<file path="config.mk">
export PLATFORM = ihp-sg13g2
export DESIGN_NAME = exe_alu_stage
export DESIGN_NICKNAME = d
export VERILOG_FILES = /design/src/rtl/arm_pkg.sv /design/src/rtl/alu_core.sv /design/src/rtl/exe_alu_stage.sv
export SDC_FILE = /design/constraint.sdc
export NUM_CORES = 1
export LEC_CHECK = 0
export ABC_AREA = 1
export BUFFER_PORTS_ARGS = -buffer_cell sg13g2_buf_2
export CAP_MARGIN = 20
export CORE_MARGIN = 20
export CORE_UTILIZATION = 30
export CTS_BUF_LIST = sg13g2_buf_8
export DETAILED_ROUTE_END_ITERATION = 16
export PLACE_DENSITY = 0.58
export SYNTH_ARGS = -nofsm -noshare
export SYNTH_HDL_FRONTEND = slang
export SYNTH_SLANG_ARGS = --single-unit
</file>
<file path="constraint.sdc">
create_clock -name clk -period 8.68 [get_ports clk]
set_input_delay 0.434 -clock clk [delete_from_list [all_inputs] [get_ports clk]]
set_output_delay 0.434 -clock clk [all_outputs]
set_load 0.01 [all_outputs]
</file>
<file path="src/rtl/arm_pkg.sv">
// -----------------------------------------------------------------------------
// arm_pkg
// Shared definitions for the EXE stage of the 32-bit ARM core:
//   - exe_cmd operation codes driven by the decode stage
//   - bit positions of N, Z, C, V inside the 4-bit status register
//   - packed bundle of the control bits passed through to the MEM stage
// -----------------------------------------------------------------------------
package arm_pkg;

   localparam logic [3:0] EXE_MOV = 4'b0001;
   localparam logic [3:0] EXE_ADD = 4'b0010;
   localparam logic [3:0] EXE_ADC = 4'b0011;
   localparam logic [3:0] EXE_SUB = 4'b0100;
   localparam logic [3:0] EXE_SBC = 4'b0101;
   localparam logic [3:0] EXE_AND = 4'b0110;
   localparam logic [3:0] EXE_ORR = 4'b0111;
   localparam logic [3:0] EXE_EOR = 4'b1000;
   localparam logic [3:0] EXE_MVN = 4'b1001;

   localparam int SR_N = 3;
   localparam int SR_Z = 2;
   localparam int SR_C = 1;
   localparam int SR_V = 0;

   // Flags written by logic/move ops (N,Z) and by arithmetic ops (all four).
   localparam logic [3:0] FLAG_MASK_NZ   = 4'b1100;
   localparam logic [3:0] FLAG_MASK_NZCV = 4'b1111;

   typedef struct packed {
      logic wb_en;
      logic mem_r_en;
      logic mem_w_en;
   } ctrl_t;

endpackage

</file>
<file path="src/rtl/alu_core.sv">
// -----------------------------------------------------------------------------
// alu_core
// Purely combinational ALU for the EXE stage.
// Ports:
//   val1, val2  : operands (Rn and shifted/immediate operand 2)
//   exe_cmd     : operation code (see arm_pkg)
//   c_in        : current carry flag, used by ADC/SBC
//   res         : result (0 for unknown codes)
//   nzcv_next   : flags the operation would produce
//   flag_mask   : which nzcv_next bits the operation is allowed to write
// -----------------------------------------------------------------------------
module alu_core
   import arm_pkg::*;
#(
   parameter int DW = 32
) (
   input  logic [DW-1:0] val1,
   input  logic [DW-1:0] val2,
   input  logic [3:0]    exe_cmd,
   input  logic          c_in,
   output logic [DW-1:0] res,
   output logic [3:0]    nzcv_next,
   output logic [3:0]    flag_mask
);

   logic [DW-1:0] op_b_s;
   logic          cin_s;
   logic [DW:0]   sum_s;
   logic          v_s;

   // Subtraction is done as val1 + ~val2 + cin, so carry-out is the no-borrow flag.
   always_comb begin
      op_b_s = val2;
      cin_s  = 1'b0;
      case (exe_cmd)
         EXE_ADD: begin op_b_s = val2;  cin_s = 1'b0; end
         EXE_ADC: begin op_b_s = val2;  cin_s = c_in; end
         EXE_SUB: begin op_b_s = ~val2; cin_s = 1'b1; end
         EXE_SBC: begin op_b_s = ~val2; cin_s = c_in; end
         default: begin op_b_s = val2;  cin_s = 1'b0; end
      endcase
   end

   assign sum_s = {1'b0, val1} + {1'b0, op_b_s} + {{DW{1'b0}}, cin_s};

   // Signed overflow: both addends share a sign that differs from the result.
   assign v_s = (val1[DW-1] == op_b_s[DW-1]) && (sum_s[DW-1] != val1[DW-1]);

   // Result selection and which flags the operation owns.
   always_comb begin
      res       = {DW{1'b0}};
      flag_mask = 4'b0000;
      case (exe_cmd)
         EXE_MOV: begin res = val2;           flag_mask = FLAG_MASK_NZ;   end
         EXE_MVN: begin res = ~val2;          flag_mask = FLAG_MASK_NZ;   end
         EXE_ADD,
         EXE_ADC,
         EXE_SUB,
         EXE_SBC: begin res = sum_s[DW-1:0];  flag_mask = FLAG_MASK_NZCV; end
         EXE_AND: begin res = val1 & val2;    flag_mask = FLAG_MASK_NZ;   end
         EXE_ORR: begin res = val1 | val2;    flag_mask = FLAG_MASK_NZ;   end
         EXE_EOR: begin res = val1 ^ val2;    flag_mask = FLAG_MASK_NZ;   end
         default: begin res = {DW{1'b0}};     flag_mask = 4'b0000;        end
      endcase
   end

   assign nzcv_next = {res[DW-1], (res == {DW{1'b0}}), sum_s[DW], v_s};

endmodule

</file>
<file path="src/rtl/exe_alu_stage.sv">
// -----------------------------------------------------------------------------
// exe_alu_stage
// EXE-stage ALU plus EXE/MEM output register, owner of the NZCV register.
// Ports:
//   clk, rst (sync, active high), flush (drop held and incoming instruction)
//   in_valid/in_ready   : upstream handshake
//   exe_cmd, s_bit, val1, val2, st_val, dest, wb_en, mem_r_en, mem_w_en : instruction
//   out_valid/out_ready : MEM-stage handshake
//   alu_res, out_st_val, out_dest, out_wb_en, out_mem_r_en, out_mem_w_en : registered
//   status              : NZCV register (N=bit3 .. V=bit0)
// Build option: EXE_SKID_EN adds a one-entry skid buffer so in_ready is registered.
// -----------------------------------------------------------------------------
module exe_alu_stage
   import arm_pkg::*;
#(
   parameter int DW = 32,
   parameter int RW = 4
) (
   input  logic          clk,
   input  logic          rst,
   input  logic          flush,
   input  logic          in_valid,
   output logic          in_ready,
   input  logic [3:0]    exe_cmd,
   input  logic          s_bit,
   input  logic [DW-1:0] val1,
   input  logic [DW-1:0] val2,
   input  logic [DW-1:0] st_val,
   input  logic [RW-1:0] dest,
   input  logic          wb_en,
   input  logic          mem_r_en,
   input  logic          mem_w_en,
   output logic          out_valid,
   input  logic          out_ready,
   output logic [DW-1:0] alu_res,
   output logic [DW-1:0] out_st_val,
   output logic [RW-1:0] out_dest,
   output logic          out_wb_en,
   output logic          out_mem_r_en,
   output logic          out_mem_w_en,
   output logic [3:0]    status
);

   logic [DW-1:0] res_s;
   logic [3:0]    nzcv_s;
   logic [3:0]    flag_mask_s;
   logic [3:0]    status_next_s;
   logic          accept_s;
   ctrl_t         ctrl_in_s;

   logic          out_valid_r;
   logic [DW-1:0] alu_res_r;
   logic [DW-1:0] st_val_r;
   logic [RW-1:0] dest_r;
   ctrl_t         ctrl_r;
   logic [3:0]    status_r;

   alu_core #(.DW(DW)) u_alu_core (
      .val1      (val1),
      .val2      (val2),
      .exe_cmd   (exe_cmd),
      .c_in      (status_r[SR_C]),
      .res       (res_s),
      .nzcv_next (nzcv_s),
      .flag_mask (flag_mask_s)
   );

   assign ctrl_in_s = {wb_en, mem_r_en, mem_w_en};
   assign accept_s  = in_valid && in_ready && !flush;

   // Flags are committed at accept time so the next accepted instruction sees them.
   always_comb begin
      status_next_s = status_r;
      if (accept_s && s_bit) begin
         status_next_s = (nzcv_s & flag_mask_s) | (status_r & ~flag_mask_s);
      end else begin
         status_next_s = status_r;
      end
   end

`ifdef EXE_SKID_EN
   logic          skid_valid_r;
   logic [DW-1:0] skid_res_r;
   logic [DW-1:0] skid_st_val_r;
   logic [RW-1:0] skid_dest_r;
   ctrl_t         skid_ctrl_r;

   // Registered ready: an accept is always possible while the skid entry is free.
   assign in_ready = !skid_valid_r;

   // Output register and skid buffer; the skid entry is only filled behind a stalled output.
   always_ff @(posedge clk) begin
      if (rst) begin
         out_valid_r   <= 1'b0;
         alu_res_r     <= {DW{1'b0}};
         st_val_r      <= {DW{1'b0}};
         dest_r        <= {RW{1'b0}};
         ctrl_r        <= 3'b000;
         skid_valid_r  <= 1'b0;
         skid_res_r    <= {DW{1'b0}};
         skid_st_val_r <= {DW{1'b0}};
         skid_dest_r   <= {RW{1'b0}};
         skid_ctrl_r   <= 3'b000;
         status_r      <= 4'b0000;
      end else begin
         status_r <= status_next_s;
         if (flush) begin
            out_valid_r  <= 1'b0;
            skid_valid_r <= 1'b0;
         end else if (!out_valid_r || out_ready) begin
            if (skid_valid_r) begin
               out_valid_r  <= 1'b1;
               alu_res_r    <= skid_res_r;
               st_val_r     <= skid_st_val_r;
               dest_r       <= skid_dest_r;
               ctrl_r       <= skid_ctrl_r;
               skid_valid_r <= 1'b0;
            end else if (accept_s) begin
               out_valid_r <= 1'b1;
               alu_res_r   <= res_s;
               st_val_r    <= st_val;
               dest_r      <= dest;
               ctrl_r      <= ctrl_in_s;
            end else begin
               out_valid_r <= 1'b0;
            end
         end else if (accept_s) begin
            skid_valid_r  <= 1'b1;
            skid_res_r    <= res_s;
            skid_st_val_r <= st_val;
            skid_dest_r   <= dest;
            skid_ctrl_r   <= ctrl_in_s;
         end else begin
            skid_valid_r <= skid_valid_r;
         end
      end
   end
`else
   assign in_ready = !out_valid_r || out_ready;

   // Single output register; a drain and a new accept in the same cycle simply overwrite it.
   always_ff @(posedge clk) begin
      if (rst) begin
         out_valid_r <= 1'b0;
         alu_res_r   <= {DW{1'b0}};
         st_val_r    <= {DW{1'b0}};
         dest_r      <= {RW{1'b0}};
         ctrl_r      <= 3'b000;
         status_r    <= 4'b0000;
      end else begin
         status_r <= status_next_s;
         if (flush) begin
            out_valid_r <= 1'b0;
         end else if (accept_s) begin
            out_valid_r <= 1'b1;
            alu_res_r   <= res_s;
            st_val_r    <= st_val;
            dest_r      <= dest;
            ctrl_r      <= ctrl_in_s;
         end else if (out_ready) begin
            out_valid_r <= 1'b0;
         end else begin
            out_valid_r <= out_valid_r;
         end
      end
   end
`endif

   assign out_valid    = out_valid_r;
   assign alu_res      = alu_res_r;
   assign out_st_val   = st_val_r;
   assign out_dest     = dest_r;
   assign out_wb_en    = ctrl_r.wb_en;
   assign out_mem_r_en = ctrl_r.mem_r_en;
   assign out_mem_w_en = ctrl_r.mem_w_en;
   assign status       = status_r;

endmodule

</file>
==> results of run 1 <==
[power by group]
part	internal, mW	switching, mW
Sequential	0.501	0.00720
Clock	0.144	0.0946
Combinational	0.0775	0.127
[final cells by class]
type / instances / share of cell area [%]
Multi-Input combinational cell: 743 / 46.40
Sequential cell: 76 / 25.91
Timing Repair Buffer: 246 / 14.81
Inverter: 161 / 6.110
Tie cell: 76 / 3.838
Clock buffer: 17 / 2.790
Clock inverter: 4 / 0.1515
[worst min-delay path, cell delays in order, from the launching register on]
cell and delay [ns]:
dfrbpq_1 0.17, inv_1 0.03, a21oi_1 0.05
[state kept, by name, summed over array words and instances, names as in the netlist]
signal,count
out_mem_w_en,1
out_st_val,32
out_valid,1
out_dest,4
status,4
alu_res,32
out_wb_en,1
out_mem_r_en,1
[per-layer routing]
layer / part of all wire, % / vias to the layer above / wire length, µm
Metal4: 2.0 / 0 / 637
Metal3: 51 / 81 / 16250
Metal2: 47 / 3182 / 14870
Metal5: 0 / - / 0
Metal1: - / 3907 / -
[per-stage QoR]
stage	cells	hold slack, ns
final	1323	0.2832
after CTS	1323	0.2874
after global placement	1302	0.2748
after floorplan	1103	0.2905
after detailed placement	1302	0.2783
after global routing	1323	0.3017
[synth_stat cells, types with 2 or more instances]
cell / count / area share, %
inv_1: 160 / 7.5
nand2_1: 151 / 9.4
o21ai_1: 137 / 11
nor2_1: 109 / 6.8
a21oi_1: 107 / 8.3
dfrbpq_1: 76 / 32
nand3_1: 52 / 4.1
buf_1: 44 / 2.7
a22oi_1: 39 / 3.6
xnor2_1: 35 / 4.4
nand2_2: 24 / 2.2
nor2b_1: 24 / 1.9
nand2b_1: 14 / 1.1
nor3_1: 13 / 1.0
and2_1: 10 / 0.78
a21o_1: 6 / 0.65
nand3b_1: 4 / 0.44
nor2_2: 4 / 0.37
nor4_1: 4 / 0.37
a221oi_1: 3 / 0.37
buf_2: 2 / 0.16
nand4_1: 2 / 0.19
nor2b_2: 2 / 0.22
[cell families (layout without fill, tap and decap cells)]
| family | Yosys count | in the layout | share of synthesized area, % |
|---|---|---|---|
| XOR/XNOR | 35 | 35 | 4.366 |
| buffers and inverters | 208 | 428 | 10.65 |
| AO/OA/AOI/OAI | 293 | 293 | 23.81 |
| other | 1 | 76 | 0.06237 |
| AND/OR/NAND/NOR | 415 | 415 | 29.11 |
| flip-flops | 76 | 76 | 32.00 |
[worst max-delay path by stage]
stage,start,endpoint,slack [ns],depth (start not counted)
5_1_grt,exe_cmd[2],status[2],4.63,39
3_5_place_dp,exe_cmd[2],status[2],4.80,39
2_1_floorplan,exe_cmd[1],status[2],5.55,37
6_report,exe_cmd[2],status[2],5.01,39
3_3_place_gp,exe_cmd[2],status[2],4.83,39
4_1_cts,exe_cmd[2],status[2],5.03,39
==> summary.md, run 1 <==
| Metric | Value |
|---|---|
| Die Y | `237.0 µm` |
| RSZ-0062 raised after global routing | `no` |
| Die ar. | `0.05615 mm²` |
| DRC viols | `0` |
| CTS Sinks | `76` |
| CTS Hold Bufs | `0` |
| Port bufs | `189` |
| Fin nets | `1434` |
| CP max stage cell | `buf_1` |
| Tcrit/Tclk final | `42.29%` |
| Worst hold-check path type | `flip-flop to flip-flop` |
| FMAX | `272.4 MHz` |
| Worst vdd ir | `roughly 0.0017 V` |
| Largest net degree at the start of global routing | `17` |
| Metal2 usage in global routing | `roughly 17%` |
| CTS clk-pin slew, worst paths | `0.03 ns` |
| Fin crit period | `3.671 ns` |
| Routed len/inst | `24.00 µm` |
| Warnings, synthesis | `1` |
| Drt total wl | `31.76 mm` |
| # IOs | `190` |
| GRT overflow | `0` |
| CTS tree | `done` |
| Setup Fix Bufs, Post-CTS | `0` |
| Setup Viol. Count Final | `0` |
| Vias in the first global route | `7352` |
| Area after DPL | `0.01395 mm²` |
| Number of placement rows | `51` |
| Register area share after synthesis | `32.00%` |
| Hold Path Sink | `out_st_val[3]` |
| Drt initial violations | `281` |
| Lkg Pwr | `1506 nW` |
| Hold Crit Start | `out_st_val[3]` |
| Area Overhead vs Synth | `23.50%` |
| Slew HR | `84.72%` |
| Post-DRT Antenna Nets | `0` |
| Violated checks | `fanout limit` |
| Overall Power | `952.2 µW` |
| Initial Util | `30.75%` |
| Ys flop type | `dfrbpq_1` |
| Syn Area/Cell | `11.32 µm²` |
| Crit path capture type | `flip-flop` |
| # fillers | `2600` |
| Die width | `237.0 µm` |
| Vias/cell | `approximately 5.4` |
| Synth unique cells | `29` |
| Final-report max-slew violation count | `0` |
| Drt first pass iters | `7` |
| Final core occ | `a little under two fifths` |
| Busiest grt layer | `Metal2` |
| Share of cells above drive strength 1 | `18.07%` |
| Gate count of the mapped netlist | `1028` |
| Post-route cell area | `0.01437 mm²` |
| Clock latency on the worst-skew pair | `0.23 ns` |
| Pins over their fanout limit | `1` |
| Slowest stage delay, CP | `about 0.23 ns` |
| Synth Cell Area | `0.01164 mm²` |
| Critical Path Fanout Max | `6` |
| Setup TNS | `0 ns` |
| N_taps | `0` |
| Most frequent cells in the layout | `189 x buf_2, 164 x inv_1, 151 x nand2_1` |
| Register bit total from synthesis | `76` |
| Worst reg2reg setup slack | `5.43 ns` |
| DP Worst Slack | `4.796 ns` |
| Pwr dens | `around 66 mW/mm²` |
| Setup WS post-layout | `5.009 ns` |
| Fin. Hold Viols | `0` |
| Crit path DAT | `3.78 ns` |
| Hold path cells | `2` |
| WS Path Type | `input port to flip-flop` |
| Worst R2R Start | `status[1]` |
| Worst Clk Skew | `~0.0036 ns` |
| Clock Tree Buf Depth | `2` |
| Global-route track usage on Metal4 | `0%` |
| Slew @ Worst Pin | `~0.38 ns` |
| Placeable Area | `~0.038 mm²` |
| Via count | `7170` |
| Post_cts resized | `0` |
| Diode count | `0` |
| Global-route Metal3 utilization | `13.40%` |
| Family with the most delay on the worst path | `simple AND/OR/NAND/NOR gates` |
| CP Launch Type | `input port` |
| Most common cell after layout, fill and taps aside | `buf_2` |
| Post-DP HPWL | `27.33 mm` |
| Clock Tree Root | `buf_8` |
| Worst path required time | `8.79 ns` |
| CTS buffer count | `17` |
| Area of the multi-input gates | `0.006668 mm²` |
| First-pass GRT wire length | `47.59 mm` |
| Terminus of the critical flop-to-flop path | `status[2]` |
| H-tree depth | `4` |
| Storage cell area | `0.003723 mm²` |
| Initial antenna violation count | `0` |
| Final GP Congestion | `0.5193` |
| Max-cap violations | `0` |
| Reg2Reg Depth | `34` |
| Worst Path Buf+Inv | `3` |
| Total track usage | `7.426%` |
| Status | `finished with violations` |
(Power assumes the default switching activity.)
==> inputs of run 2 (changes only) <==
ABC_AREA = 0   (was 1)
clock period = 3.3 ns   (was 8.68 ns; I/O delays follow)
==> run 2 against run 1 <==
Against the previous run:
- the flow still finishes with violations (fanout limit)
- critical endpoint is now alu_res[28]
- largest cell class unchanged
- die area is 27% higher
- critical path depth is 12 lower
- synthesized area grew 33%
- register-to-register slack got worse by 5.3 ns
- sequential share of layout area shrank 6.1 points
- via count increased by 42%
- routed wire length up 44%
- setup slack got worse by 4.9 ns
- clock skew up 0.00081 ns
- non-clock buffer count rose by 184
- global-route usage up 0.78 points
- synthesized cell count rose by 29%
==> summary.md, run 2 <==
| Metric | Value |
|---|---|
| GRT overflow | `0` |
| Initial antenna violation count | `0` |
| FMAX | `311.7 MHz` |
| Number of placement rows | `59` |
| Clock Tree Root | `buf_8` |
| N_taps | `0` |
| Synth unique cells | `38` |
| First-pass GRT wire length | `69.47 mm` |
| Slew @ Worst Pin | `0.3765 ns` |
| Worst path most repeated cell | `buf_1` |
| Final core occ | `37.21%` |
| CTS buffer count | `17` |
| Register area share after synthesis | `24.07%` |
| Post-DP HPWL | `38.40 mm` |
| Gate count of the mapped netlist | `1325` |
| Fin nets | `~1800` |
| WP depth | `27` |
| Vias in the first global route | `between 9000 and 10000` |
| Worst path required time | `3.40 ns` |
| Post-route non-filler standard cell count | `between 1500 and 2000` |
| Initial Util | `30.61%` |
| Worst Clk Skew | `0.004445 ns` |
| Pins over their fanout limit | `1` |
| Setup Viol. Count Final | `0` |
| Max-cap violations | `0` |
| Fin crit period | `3.208 ns` |
| Placed Cells | `1659` |
| Status | `finished with violations` |
| Die ar. | `0.07132 mm²` |
| Ys flop type | `dfrbpq_1` |
| Worst vdd ir | `between 0.003 and 0.004 V` |
| Crit path DAT | `3.31 ns` |
| CTS tree | `done` |
| Die Y | `267.1 µm` |
| Critical Path Fanout Max | `6` |
| Clock Tree Buf Depth | `2` |
| Syn Area/Cell | `between 10 and 15 µm²` |
| Tcrit/Tclk final | `97.21%` |
| Setup WS post-layout | `0.09208 ns` |
| Final GP Congestion | `approximately 0.56` |
| Violated checks | `fanout limit` |
| H-tree depth | `4` |
| Vias/cell | `between 6 and 7` |
| Share of cells above drive strength 1 | `14.71%` |
| Synth top area share | `24.07%` |
| Lkg Pwr | `between 2000 and 2500 nW` |
| Post-DRT Antenna Nets | `0` |
| Worst hold-check path type | `input port to flip-flop` |
| Area Overhead vs Synth | `21.54%` |
| CTS clk-pin slew, worst paths | `roughly 0.03 ns` |
| CP Launch Type | `input port` |
| CTS Sinks | `76` |
| Slowest stage delay, CP | `0.21 ns` |
| Drt total wl | `~46 mm` |
| Largest net degree at the start of global routing | `17` |
| Hold path cells | `2` |
| Area leader, netlist | `dfrbpq_1` |
| Port bufs | `around 190` |
| Warnings, synthesis | `1` |
| Via count | `just over 10000` |
| # IOs | `190` |
| CP max stage cell | `a221oi_1` |
| Die width | `approximately 270 µm` |
| Worst Path Buf+Inv | `10` |
| Top post-synthesis cells by count | `185 x nand2_1, 175 x o21ai_1, 138 x buf_1` |
| Register bit total from synthesis | `76` |
| Slew HR | `84.99%` |
| Fin. Hold Viols | `0` |
| Hold WS | `between 0.07 and 0.08 ns` |
| Most common cell after layout, fill and taps aside | `buf_1` |
| Reg2Reg Depth | `25` |
| Count leader, synth | `nand2_1` |
| DP Worst Slack | `-0.09818 ns` |
| Family with the most delay on the worst path | `buffers and inverters` |
| Most frequent cells in the layout | `217 x buf_1, 208 x buf_2, 182 x nand2_1` |
| Final-report max-slew violation count | `0` |
| WS Path Type | `input port to flip-flop` |
| Drt first pass iters | `5` |
| Total track usage | `8.205%` |
| Drt initial violations | `611` |
| Clock latency on the worst-skew pair | `0.23 ns` |
| DRC viols | `0` |
| Placeable Area | `0.05053 mm²` |
| Top post-synthesis cells by area | `dfrbpq_1 24%, o21ai_1 10%, nand2_1 8.7%, xnor2_1 7.6%, a21oi_1 7.5%` |
| Crit path capture type | `flip-flop` |
| Synth Cell Area | `0.01547 mm²` |
| Diode count | `0` |
| Routed len/inst | `26.96 µm` |
| Pwr dens | `148.6 mW/mm²` |
-- run 2: final timing paths --
kind                                      end  slack (ns)     startpoint
worst max-delay path              alu_res[28]        0.09     exe_cmd[2]
worst max register to register    alu_res[28]        0.16      status[1]
worst min-delay path                out_valid        0.08          flush
worst min register to register  out_st_val[7]        0.29  out_st_val[7]
-- run 2: through the flow --
step / power [mW] / TNS (ns) / instance area, µm²
final: 2.794 / 0 / 18800
after global routing: 2.943 / -0.2722 / 18800
after CTS: 2.786 / 0 / 18580
after detailed placement: 2.148 / -0.1055 / 18150
after global placement: 2.138 / -0.09549 / 18150
after floorplan: 1.863 / 0 / 16010
-- run 2: repair_timing --
item                                    4_1_cts  5_1_grt
resized for setup                             0       17
endpoints found under the setup margin        0        7
setup buffers                                 0       19
hold buffers                                  0        0
-- run 2: report_power, final --
part,total [mW],switching [mW],internal (mW)
logic,0.840,0.495,0.344
registers,1.32,0.0161,1.31
clock network,0.633,0.253,0.378
-- run 2: final cells by class --
class | instances | area, µm²
clock buffers | 17 | 401.0
flip-flops and latches | 76 | 3725
clock inverters | 4 | 21.77
repair buffers | 430 | 3553
tie cells | 76 | 551.6
multi-input cells | 1056 | 10320
fillers | 3421 | 31730
inverters | 40 | 225.0
-- run 2: kinds of logic after synthesis --
| logic type | Yosys count | share of synthesized area (%) |
|---|---|---|
| other | 1 | 0.04692 |
| and+or+nand+nor | 559 | 30.88 |
| AOI/OAI and AO/OA | 383 | 24.39 |
| DFF | 76 | 24.07 |
| xor gates and xnor gates | 98 | 9.197 |
| buffers and inverters | 192 | 9.537 |
| muxes | 16 | 1.877 |
-- run 2: metal layers --
layer	up-vias	global-route usage, %	routed length, µm	part of all wire [%]
Metal1	5277	-	-	-
Metal5	-	0	2	0.0044
Metal2	4654	20.45	23880	52
Metal4	2	0.1382	1694	3.7
Metal3	278	13.01	20230	44
==> inputs of run 3 (changes only) <==
CORE_ASPECT_RATIO = 0.9   (was unset)
GPL_TIMING_DRIVEN = 0   (was unset)
==> run 3 against run 2 <==
Against the previous run:
- the flow finishes with violations (fanout limit, setup timing)
- non-clock buffer count rose by 59
- utilization rose by 1.6 points
- critical path type unchanged
- routed wire length rose by 18%
- largest power group unchanged
- highest routed layer unchanged
- combinational power rose by 9.6%
==> summary.md, run 3 (synthesis gave the netlist of run 2 again) <==
| Metric | Value |
|---|---|
| Slowest stage delay, CP | `roughly 0.24 ns` |
| Worst Clk Skew | `0.002793 ns` |
| Final-report max-slew violation count | `0` |
| Vias in the first global route | `10498` |
| Port bufs | `138` |
| Post-route cell area | `0.01962 mm²` |
| Area Overhead vs Synth | `26.83%` |
| Die ar. | `0.07135 mm²` |
| Slew HR | `56.27%` |
| Drt initial violations | `roughly 780` |
| Total track usage | `under 10%` |
| Placed Cells | `1645` |
| Largest net degree at the start of global routing | `17` |
| Pins over their fanout limit | `1` |
| Worst path required time | `3.40 ns` |
| Die Y | `255.4 µm` |
| Tcrit/Tclk final | `103.4%` |
| Worst vdd ir | `0.003384 V` |
| Fin nets | `1869` |
| Max-cap violations | `0` |
| Die width | `279.4 µm` |
| Initial Util | `~31%` |
| Fin crit period | `3.411 ns` |
| FMAX | `293.2 MHz` |
| Crit path DAT | `3.51 ns` |
| Most frequent cells in the layout | `305 x buf_1, 183 x nand2_1, 175 x o21ai_1` |
| CTS buffer count | `17` |
| WS Path Type | `input port to flip-flop` |
| # fillers | `3421` |
| N_taps | `0` |
| Fin. Hold Viols | `0` |
| RSZ-0062 raised after global routing | `yes` |
| Violated checks | `fanout limit, setup timing` |
| Clock Tree Buf Depth | `2` |
| Number of placement rows | `56` |
| Vias/cell | `6.286` |
| CP Launch Type | `input port` |
| CTS Hold Bufs | `0` |
| Setup Viol. Count Final | `1` |
| DRC viols | `0` |
| Placeable Area | `around 0.051 mm²` |
| Post-route non-filler standard cell count | `1758` |
| Post-DRT Antenna Nets | `0` |
| Setup WS post-layout | `-0.1106 ns` |
| Area after DPL | `0.01804 mm²` |
| CTS tree | `done` |
| GRT overflow | `0` |
| Routed len/inst | `about 31 µm` |
| Diode count | `0` |
| Slew @ Worst Pin | `approximately 1.1 ns` |
| Via count | `11050` |
| Critical Path Fanout Max | `6` |
| Most common cell after layout, fill and taps aside | `buf_1` |
| First-pass GRT wire length | `approximately 80 mm` |
| Lkg Pwr | `about 2000 nW` |
| Post-DP HPWL | `about 44 mm` |
| Pwr dens | `146.6 mW/mm²` |
| # IOs | `190` |
| Status | `finished with violations` |
| Worst hold-check path type | `input port to flip-flop` |
| CP max stage cell | `or4_1` |
| Wire length on Metal3 | `24.63 mm` |
| CTS clk-pin slew, worst paths | `0.03 ns` |
| Share of cells above drive strength 1 | `13.03%` |
| CTS Sinks | `76` |
| WL Metal4 | `3.258 mm` |
| Clock Tree Root | `buf_8` |
| Drt first pass iters | `5` |
| Wl on Metal2 | `25.92 mm` |
| Top Layer Used | `Metal5` |
| Clock latency on the worst-skew pair | `0.23 ns` |
| Final GP Congestion | `0.5186` |
| Crit path capture type | `flip-flop` |
| Worst reg2reg setup slack | `-0.04 ns` |
| Drt total wl | `53.90 mm` |
| H-tree depth | `4` |
| Initial antenna violation count | `0` |
[run 3: path summary, 6_finish.rpt]
path | startpoint | end | cells after the start
setup / recovery | exe_cmd[2] | status[2] | 29
hold / removal | flush | out_valid | 2
setup reg to reg | status[1] | status[2] | 26
hold reg to reg | out_st_val[20] | out_st_val[20] | 2
[run 3: power breakdown]
group	switching (mW)	internal [mW]	total (mW)
registers	0.0167	1.31	1.32
clock network	0.253	0.378	0.633
logic	0.544	0.377	0.921
[run 3: critical path: cells and delay by family]
| kind | cells | cell delay (ns) |
|---|---|---|
| multiplexers | 1 | 0.13 |
| XOR/XNOR | 1 | 0.11 |
| AND/OR/NAND/NOR | 7 | 0.94 |
| AO/OA/AOI/OAI | 8 | 1.01 |
| buffers and inverters | 12 | 1.16 |
[run 3: final cells by class]
| type | count | area [µm²] | share of cell area [%] |
|---|---|---|---|
| multi-input cells | 1056 | 10390 | 52.94 |
| flip-flops and latches | 76 | 3723 | 18.98 |
| repair buffers | 340 | 3043 | 15.51 |
| plain buffers | 149 | 1272 | 6.484 |
| tie cells | 76 | 551.6 | 2.812 |
| clock buffers | 17 | 401.0 | 2.044 |
| inverters | 40 | 219.5 | 1.119 |
| clock inverters | 4 | 21.77 | 0.1110 |
[run 3: routing by layer]
metal / vias up / GRT usage, %
Metal5: - / 0
Metal4: 16 / 0.1321
Metal3: 552 / 15.76
Metal2: 5075 / 23.17
Metal1: 5407 / -
[run 3: through the flow]
step	setup WS (ns)	util, %	TNS, ns	total power, mW	hold slack [ns]
after floorplan	0.2967	-	0	1.863	0.2237
after global placement	-0.6329	34.12	-1.671	2.091	0.2846
after detailed placement	-1.662	35.65	-23.01	2.141	0.2880
after CTS	-0.05048	38.23	-0.05048	2.842	0.06364
after global routing	-0.2733	38.77	-1.040	3.010	0.06962
final	-0.1106	38.77	-0.1106	2.876	0.08043
[run 3: timing repair]
| action | in CTS | in global routing |
|---|---|---|
| setup endpoints to repair | 25 | 11 |
| pin swaps | 40 | 36 |
| setup buffers | 72 | 36 |
| gates resized for setup | 61 | 22 |
| hold endpoints to repair | 0 | 0 |
